### config.mk
export PLATFORM = ihp-sg13g2
export DESIGN_NAME = game_state_controller
export DESIGN_NICKNAME = d
export VERILOG_FILES = /design/src/rtl/game_state_controller.sv
export SDC_FILE = /design/constraint.sdc
export NUM_CORES = 1
export LEC_CHECK = 0
export BUFFER_PORTS_ARGS = -buffer_cell sg13g2_buf_2
export CORE_MARGIN = 24
export CORE_UTILIZATION = 55
export CTS_BUF_LIST = sg13g2_buf_2 sg13g2_buf_4 sg13g2_buf_8
export DETAILED_ROUTE_END_ITERATION = 6
export GPL_TIMING_DRIVEN = 0
export PLACE_DENSITY = 0.81
export SLEW_MARGIN = 10
export SYNTH_ARGS = -nofsm -noshare
export SYNTH_HDL_FRONTEND = slang
export SYNTH_SLANG_ARGS = --single-unit
### constraint.sdc
create_clock -name clk -period 4.6 [get_ports clk]
set_input_delay 1.38 -clock clk [delete_from_list [all_inputs] [get_ports clk]]
set_output_delay 1.38 -clock clk [all_outputs]
set_load 0.005 [all_outputs]
### src/rtl/game_state_controller.sv
// Match sequencer: idle -> countdown -> fight -> result -> idle, paced by a one-second prescaler.
// state      | meaning
// IDLE       | waiting for start, health held at max
// COUNTDOWN  | pre-fight countdown, hits and start ignored
// FIGHT      | hits reduce health, round timer runs
// P1/P2/EQ   | result held for RESULT_SEC seconds or until start
module game_state_controller #(
    parameter int TICKS_PER_SEC = 50000000,
    parameter int COUNTDOWN_SEC = 3,
    parameter int FIGHT_SEC     = 99,
    parameter int MAX_HEALTH    = 3,
    parameter int RESULT_SEC    = 5
) (
    input  logic       clk,
    input  logic       rst,
    input  logic       start,
    input  logic       p1_hit,
    input  logic       p2_hit,
    output logic [2:0] game_state,
    output logic [2:0] p1_health,
    output logic [2:0] p2_health,
    output logic [3:0] countdown,
    output logic [6:0] round_time,
    output logic       sec_tick
);
    localparam int PW = (TICKS_PER_SEC > 1) ? $clog2(TICKS_PER_SEC) : 1;

    localparam logic [2:0] ST_IDLE      = 3'd0;
    localparam logic [2:0] ST_COUNTDOWN = 3'd1;
    localparam logic [2:0] ST_FIGHT     = 3'd2;
    localparam logic [2:0] ST_P1_WIN    = 3'd3;
    localparam logic [2:0] ST_P2_WIN    = 3'd4;
    localparam logic [2:0] ST_EQ        = 3'd5;

    localparam logic [2:0] HMAX = 3'(MAX_HEALTH);

    logic [2:0]    state_q, state_d;
    logic [PW-1:0] presc_q, presc_d;
    logic [3:0]    res_cnt_q, res_cnt_d;
    logic [2:0]    p1_q, p1_d, p2_q, p2_d;
    logic [3:0]    cd_q, cd_d;
    logic [6:0]    rt_q, rt_d;
    logic          tick_q;
    logic          tick_w;
    logic [2:0]    p1_dec, p2_dec;
    logic [6:0]    rt_dec;

    assign tick_w = (presc_q == PW'(TICKS_PER_SEC - 1));

    // Post-hit, post-tick fight values; exit decisions are made on these
    assign p1_dec = (p1_hit && p1_q != 3'd0) ? p1_q - 3'd1 : p1_q;
    assign p2_dec = (p2_hit && p2_q != 3'd0) ? p2_q - 3'd1 : p2_q;
    assign rt_dec = (tick_w && rt_q != 7'd0) ? rt_q - 7'd1 : rt_q;

    always_ff @(posedge clk) begin
        if (rst) state_q <= ST_IDLE;
        else     state_q <= state_d;
    end

    always_comb begin
        state_d = state_q;
        case (state_q)
            ST_IDLE: if (start) state_d = ST_COUNTDOWN;
            ST_COUNTDOWN: if (tick_w && cd_q <= 4'd1) state_d = ST_FIGHT;
            ST_FIGHT: begin
                if (p1_dec == 3'd0 && p2_dec == 3'd0) state_d = ST_EQ;
                else if (p2_dec == 3'd0)              state_d = ST_P1_WIN;
                else if (p1_dec == 3'd0)              state_d = ST_P2_WIN;
                else if (rt_dec == 7'd0) begin
                    if (p1_dec > p2_dec)      state_d = ST_P1_WIN;
                    else if (p2_dec > p1_dec) state_d = ST_P2_WIN;
                    else                      state_d = ST_EQ;
                end
            end
            ST_P1_WIN, ST_P2_WIN, ST_EQ:
                if (start || (tick_w && res_cnt_q == 4'(RESULT_SEC - 1))) state_d = ST_IDLE;
            default: state_d = ST_IDLE;
        endcase
    end

    always_comb begin
        presc_d   = tick_w ? '0 : presc_q + 1'b1;
        res_cnt_d = res_cnt_q;
        p1_d      = p1_q;
        p2_d      = p2_q;
        cd_d      = cd_q;
        rt_d      = rt_q;
        case (state_q)
            ST_IDLE: begin
                p1_d = HMAX;
                p2_d = HMAX;
                cd_d = start ? 4'(COUNTDOWN_SEC) : 4'd0;
            end
            ST_COUNTDOWN: begin
                if (tick_w) cd_d = cd_q - 4'd1;
                if (state_d == ST_FIGHT) begin
                    cd_d = 4'd0;
                    rt_d = 7'(FIGHT_SEC);
                end
            end
            ST_FIGHT: begin
                p1_d = p1_dec;
                p2_d = p2_dec;
                rt_d = rt_dec;
            end
            ST_P1_WIN, ST_P2_WIN, ST_EQ: begin
                if (tick_w) res_cnt_d = res_cnt_q + 4'd1;
                if (state_d == ST_IDLE) begin
                    p1_d = HMAX;
                    p2_d = HMAX;
                    rt_d = 7'd0;
                end
            end
            default: begin
                p1_d = HMAX;
                p2_d = HMAX;
                cd_d = 4'd0;
                rt_d = 7'd0;
            end
        endcase
        // Every state starts with a full-length first second
        if (state_d != state_q) begin
            presc_d   = '0;
            res_cnt_d = 4'd0;
        end
    end

    always_ff @(posedge clk) begin
        if (rst) begin
            presc_q   <= '0;
            res_cnt_q <= 4'd0;
            p1_q      <= HMAX;
            p2_q      <= HMAX;
            cd_q      <= 4'd0;
            rt_q      <= 7'd0;
            tick_q    <= 1'b0;
        end else begin
            presc_q   <= presc_d;
            res_cnt_q <= res_cnt_d;
            p1_q      <= p1_d;
            p2_q      <= p2_d;
            cd_q      <= cd_d;
            rt_q      <= rt_d;
            tick_q    <= tick_w;
        end
    end

    assign game_state = state_q;
    assign p1_health  = p1_q;
    assign p2_health  = p2_q;
    assign countdown  = cd_q;
    assign round_time = rt_q;
    assign sec_tick   = tick_q;
endmodule
==> results of run 1 <==
## state kept, by name (all words and copies together) (netlist names)
register / cells
sec_tick: 1
round_time: 7
presc_q: 26
game_state: 3
p2_health: 3
countdown: 4
res_cnt_q: 4
p1_health: 3
## worst max path at each step
stage | startpoint | to | depth (start not counted)
global route | p2_hit | presc_q[3]$_SDFF_PP0_ | 10
floorplan | p2_hit | presc_q[16]$_SDFF_PP0_ | 8
detailed placement | p2_hit | presc_q[17]$_SDFF_PP0_ | 10
CTS | p2_hit | presc_q[8]$_SDFF_PP0_ | 10
global placement | p1_hit | presc_q[3]$_SDFF_PP0_ | 10
finish | p2_hit | presc_q[8]$_SDFF_PP0_ | 10
## per-stage QoR
| step | hold WS [ns] | util (%) | std cells | power (µW) | worst slack (ns) |
|---|---|---|---|---|---|
| after CTS | 0.295 | 66.4 | 488 | 831 | 1.80 |
| final | 0.291 | 66.4 | 488 | 827 | 1.78 |
| after global placement | 0.272 | 63.5 | 455 | 657 | 1.73 |
| after detailed placement | 0.281 | 64.8 | 474 | 660 | 1.56 |
| after floorplan | 0.266 | - | 430 | 644 | 2.06 |
| after global routing | 0.317 | 66.4 | 488 | 855 | 1.61 |
## cell families after synthesis
group           after synthesis
buf+inv                      33
mux                           3
simple gates                197
xor+xnor                     31
flops                        51
compound gates               64
other cells                   1
## synthesized netlist by cell type, drive strengths merged (12+ instances only)
master	number
a21oi	25
buf	20
dfrbpq	51
inv	13
nand2	23
nand3	24
nand4	20
nor2	19
nor2b	12
nor3	31
nor4	24
o21ai	27
xnor2	17
xor2	14
## final cells by class
cell class,count,area (µm²)
clock buffers,9,131
tie cells,51,370
plain buffers,20,203
flip-flops and latches,51,2500
fillers,525,3390
clock inverters,5,27.2
inverters,13,70.8
repair buffers,44,365
multi-input cells,295,3040
## critical path, stage by stage
cell	delay, ns
buf_2	0.08
nor2b_1	0.25
mux2_1	0.21
nor3_1	0.06
o21ai_1	0.11
nand4_1	0.22
a21oi_2	0.21
buf_8	0.12
buf_1	0.17
nor4_1	0.09
## power by group through the flow
stage	logic, µW	registers, µW	clock network (µW)
after floorplan	31.6	612	0
after global placement	43.4	613	0
after detailed placement	46.4	613	0
after CTS	46.6	605	180
after global routing	53.4	604	197
final	47.3	605	175
## metal layers
layer | part of all wire (%) | vias to the layer above | global-route usage [%]
Metal1 | - | 1576 | -
Metal2 | 55 | 1309 | 18.0
Metal3 | 38 | 135 | 9.19
Metal4 | 6.7 | 0 | 0.738
Metal5 | 0 | - | 0
==> reports/results.ini, run 1 <==
[status]
outcome=completed

[pwr]
power.switching_uw=135
p_int_uw=692
p_clk_share_pct=21.1
vdd_drop_max_v=0.00122
switching_share_pct=16.3
powerDensity_nw_per_um2=123
cellLeakagePower_uw=0.237
comb_power_share_pct=5.7
seqPwrFrac_pct=73.1

[synthesis]
synth-compound-area-share_pct=10.8
ys_seq_area_share_pct=43.0
synth.area.mux_share_pct=0.936
syn_area_per_cell_um2=15.3
synth.distinct_cells=33
synth.area.top_cells=dfrbpq_1 (43%), nor3_1 (4.7%), xnor2_1 (4.2%)
synth_comb_area_leader=simple AND/OR/NAND/NOR gates
synthCells=380
synth_area_leader_cell=dfrbpq_1
netlist_area_um2=5820
ys_ff_latch=51
yosys_warnings=1
synth-simple-area-share_pct=32.7
synth-main-ff-cell=dfrbpq_1
synth_top_cell_area_share_pct=43.0
synth_xor_area_share_pct=7.74

[sta]
worst_pin_slew_ns=0.344
tns_ns=0
fin_crit_sh_pct=61.3
drv_fanout=0
finalMaxSlewViolations=0
fin_crit_ns=2.82
finalSetupViolCount=0
rsz0062_at_grt=no
max_clock_freq_mhz=355
finalHoldViolations=0
skew_ns=0.00840
maxSlewHeadroom_pct=86.3

[placed_design]
gp_congestion=0.481
numPortBuffers=25
place_hpwl_mm=8.51
post_dp_cell_area_um2=6540

[detailed_routing]
drt_iter0_drc=332
viasPerCell=6.19
wl_metal4_um=729
wl_per_cell_um=22.3
remaining_drc_errors=0
drt-metal2-wl_mm=5.97
routed-via-count=3020
dr.pass1.iters=4
antenna_left=0
wirelength_mm=10.9
metal3_wirelength_mm=4.19

[floorplanning]
row_count=26
die_h_um=151
tap-cell-count=0
start_util_pct=57.6
dieArea_um2=22800
die_x_um=151
boundaryPins=26
placeableCoreArea_um2=10100

[finish]
drive_gt1_share_pct=9.02
syn_to_final_growth_pct=15.2
nets=490
stdcell_area_um2=6700
antenna_cells=0
most-common-layout-cells=dfrbpq_1 (51), tiehi (51), buf_1 (34)

[clocking]
tritoncts=built
cts_buffer_depth=2
cts_made_buffers=9
cts_setup_buffers=0
cts.clk_slew.worst_paths_ns=0.05
hold_buffers=0
cts_resized=0
cts.sinks=51
worstSkewPairLatency_ns=0.23
cts_root_buf=buf_4
htree_levels=3

[critical_path]
critPathCaptureType=register
arrival_ns=2.93
worstReg2RegEnd=presc_q[5]$_SDFF_PP0_
criticalPathCategory=primary input to register
reg2reg_slack_ns=2.38
cp_max_fo=8
r2r-start=presc_q[2]$_SDFF_PP0_
required_ns=4.71
worstRegToRegCells=10
start_kind=primary input

[min_path]
min_to=countdown[3]$_SDFFE_PP0P_
hp-start=countdown[3]$_SDFFE_PP0P_
min_path_type=register to register
hold_depth=2

[global_routing]
grt_pass1_wl_mm=17.6
grt.total_usage_pct=6.69
overflow=0
antenna_found_initial=0
first_global_vias=2866
grt_max_degree=9

[flow_run]
cap_violations=0

Note: power is estimated with default switching activity, not from simulation.
==> inputs of run 2 (changes only) <==
- ABC_AREA: not set -> 1
- PLACE_DENSITY: 0.81 -> 0.84
- clock period: 4.6 -> 2.38 ns (I/O delays scaled with it)
==> reports/results.ini, run 2 <==
[floorplanning]
start_util_pct=58.7  ; +1.1 points
dieArea_um2=22100  ; -3.0%
die_h_um=149  ; -1.5%
row_count=25  ; -3.8%
placeableCoreArea_um2=9480  ; -6.1%
boundaryPins=26  ; unchanged
die_x_um=149  ; -1.5%
tap-cell-count=0  ; unchanged

[detailed_routing]
wirelength_mm=9.82  ; -9.9%
dr.pass1.iters=4  ; unchanged
routed-via-count=2847  ; -5.7%
viasPerCell=5.42  ; -12%
wl_per_cell_um=18.7  ; -16%
drt_iter0_drc=216  ; -35%
remaining_drc_errors=0  ; unchanged
antenna_left=0  ; unchanged

[min_path]
hold_depth=1  ; -1
hp-start=presc_q[0]$_SDFF_PP0_
min_path_type=register to register

[synthesis]
synth.area.top_cells=dfrbpq_1 (45%), nor2_1 (7.8%), nand2_1 (7.4%)
ys_seq_area_share_pct=44.9  ; +2.0 points
yosys-top-cells-count=inv_1 (60), nor2_1 (60), nand2_1 (57)
synth.distinct_cells=29  ; -12%
netlist_area_um2=5560  ; -4.4%
synthCells=406  ; +6.8%
yosys_warnings=1  ; unchanged
synth_area_leader_cell=dfrbpq_1
synth-main-ff-cell=dfrbpq_1
synth_top_cell_area_share_pct=44.9  ; +2.0 points
ys_ff_latch=51  ; unchanged
syn_area_per_cell_um2=13.7  ; -10%

[global_routing]
antenna_found_initial=0  ; unchanged
first_global_vias=2695  ; -6.0%
grt_pass1_wl_mm=15.5  ; -11%
overflow=0  ; unchanged
grt_max_degree=9  ; unchanged
grt.total_usage_pct=6.00  ; -0.69 points

[finish]
multi_input_area_um2=2720  ; -10%
most-common-layout-cells=inv_1 (64), nor2_1 (57), nand2_1 (55)
syn_to_final_growth_pct=18.9
nets=527  ; +7.6%
final_core_util_pct=69.8  ; +3.4 points
nFillCells=496  ; -5.5%
mostFrequentLayoutCell=inv_1
antenna_cells=0  ; unchanged
seq_area_um2=2500  ; +0.15%
regMostFlops=presc_q
fin_cells=525  ; +7.6%
drive_gt1_share_pct=17.3  ; +8.3 points
largest_reg_flops=26  ; unchanged

[critical_path]
cp_slowest_cell=nor4_2
r2r-start=presc_q[0]$_SDFF_PP0_
slowest_delay_ns=0.22  ; -0.03 ns
worstRegToRegCells=18  ; +8
crit_family=simple AND/OR/NAND/NOR gates
cp_max_fo=4  ; -4
critPathLaunch=presc_q[0]$_SDFF_PP0_
arrival_ns=2.38  ; -0.55 ns
cpMostUsedCell=nand2_2
path_depth=18  ; +8
criticalPathCategory=register to register
start_kind=register
path_buf_inv=2  ; -1
required_ns=2.50  ; -2.21 ns
critPathCaptureType=register
cp_cell_sequence=nand3_1, buf_1, buf_1, nor4_2, nand2_2, nor4_2, nand2_2, nor3_2, nand2_2, nor3_2, nand2_2, nor2_2, nand2_1, nor2_2, nand2_2, nor2b_2, xnor2_1, nor2_1

[sta]
finalHoldViolations=0  ; unchanged
holdWs_ns=0.289  ; -0.00252 ns
drv_fanout=0  ; unchanged
fin_crit_ns=2.27
finalSetupViolCount=0  ; unchanged
maxSlewHeadroom_pct=83.4  ; -2.9 points
worst_pin_slew_ns=0.416  ; +0.0716 ns
rsz0062_at_grt=yes
skew_ns=0.00294  ; -0.00546 ns
fin_crit_sh_pct=95.3
finalMaxSlewViolations=0  ; unchanged
max_clock_freq_mhz=441

[clocking]
htree_levels=3  ; unchanged
hold_buffers=0  ; unchanged
cts.clk_slew.worst_paths_ns=0.05  ; about the same
cts.sinks=51  ; unchanged
cts_made_buffers=9  ; unchanged
cts_root_buf=buf_4
cts_buffer_depth=2  ; unchanged
tritoncts=built
worstSkewPairLatency_ns=0.23  ; about the same

[placed_design]
place_hpwl_mm=7.38  ; -13%
numPortBuffers=25  ; unchanged
dp_cells=486  ; +2.5%
gp_congestion=0.500  ; +4.1%

[status]
outcome=completed

[pwr]
cellLeakagePower_uw=0.201  ; -15%
powerDensity_nw_per_um2=257  ; +110%
vdd_drop_max_v=0.00339  ; +180%

[flow_run]
cap_violations=0  ; unchanged

## run 2: kinds of logic (layout without fill, tap and decap cells)
group,Yosys count,count (layout),share of synthesized area (%)
and+or+nand+nor,239,239,38.6
buffers and inverters,65,134,7.08
other,1,51,0.130
AOI/OAI and AO/OA,42,42,7.14
DFF,51,51,44.9
xor gates and xnor gates,8,8,2.09
## run 2: area by class of cell
cell class / count / area share, %
Clock buffer: 9 / 1.98
Buffer: 5 / 1.02
Clock inverter: 5 / 0.412
Sequential cell: 51 / 37.8
Multi-Input combinational cell: 289 / 41.1
Tie cell: 51 / 5.60
Timing Repair Buffer: 55 / 7.08
Inverter: 60 / 4.97
## run 2: where the power goes
group | total, µW | internal [µW] | switching, µW
clock network | 332 | 146 | 186
logic | 176 | 70.7 | 105
registers | 1190 | 1180 | 14.3
total | 1700 | 1390 | 306
## run 2: worst paths after layout
kind | endpoint | slack, ns
worst max-delay path | presc_q[22]$_SDFF_PP0_ | 0.11
worst min-delay path | presc_q[0]$_SDFF_PP0_ | 0.29
worst max register to register | presc_q[22]$_SDFF_PP0_ | 0.11
worst min register to register | presc_q[0]$_SDFF_PP0_ | 0.29
## run 2: stage by stage
| stage | TNS, ns | worst slack, ns | area [µm²] | total power (µW) |
|---|---|---|---|---|
| after floorplan | 0 | 0.279 | 5930 | 1320 |
| after global placement | 0 | 0.0119 | 6150 | 1360 |
| after detailed placement | -4.80 | -0.230 | 6190 | 1370 |
| after CTS | 0 | 0.0248 | 6360 | 1700 |
| after global routing | -0.898 | -0.130 | 6610 | 1770 |
| final | 0 | 0.111 | 6610 | 1700 |
## run 2: metal layers
layer	vias to the layer above	GRT usage, %	wire, µm
Metal1	1537	-	-
Metal3	82	9.10	4020
Metal4	0	0.0627	468
Metal2	1228	15.6	5330
Metal5	-	0	0
## run 2: worst reg2reg max path: stages (launching register included)
cell,delay [ns]
dfrbpq_2,0.21
nand3_1,0.13
buf_1,0.10
buf_1,0.08
nor4_2,0.22
nand2_2,0.12
nor4_2,0.20
nand2_2,0.11
nor3_2,0.14
nand2_2,0.09
nor3_2,0.13
nand2_2,0.08
nor2_2,0.10
nand2_1,0.08
nor2_2,0.09
nand2_2,0.07
nor2b_2,0.07
xnor2_1,0.10
nor2_1,0.04
## run 2: timing repair
action                     in CTS  in global routing
setup endpoints to repair       3                 30
resized for setup               1                 18
setup buffers                   2                 23
pin swaps                       2                 17
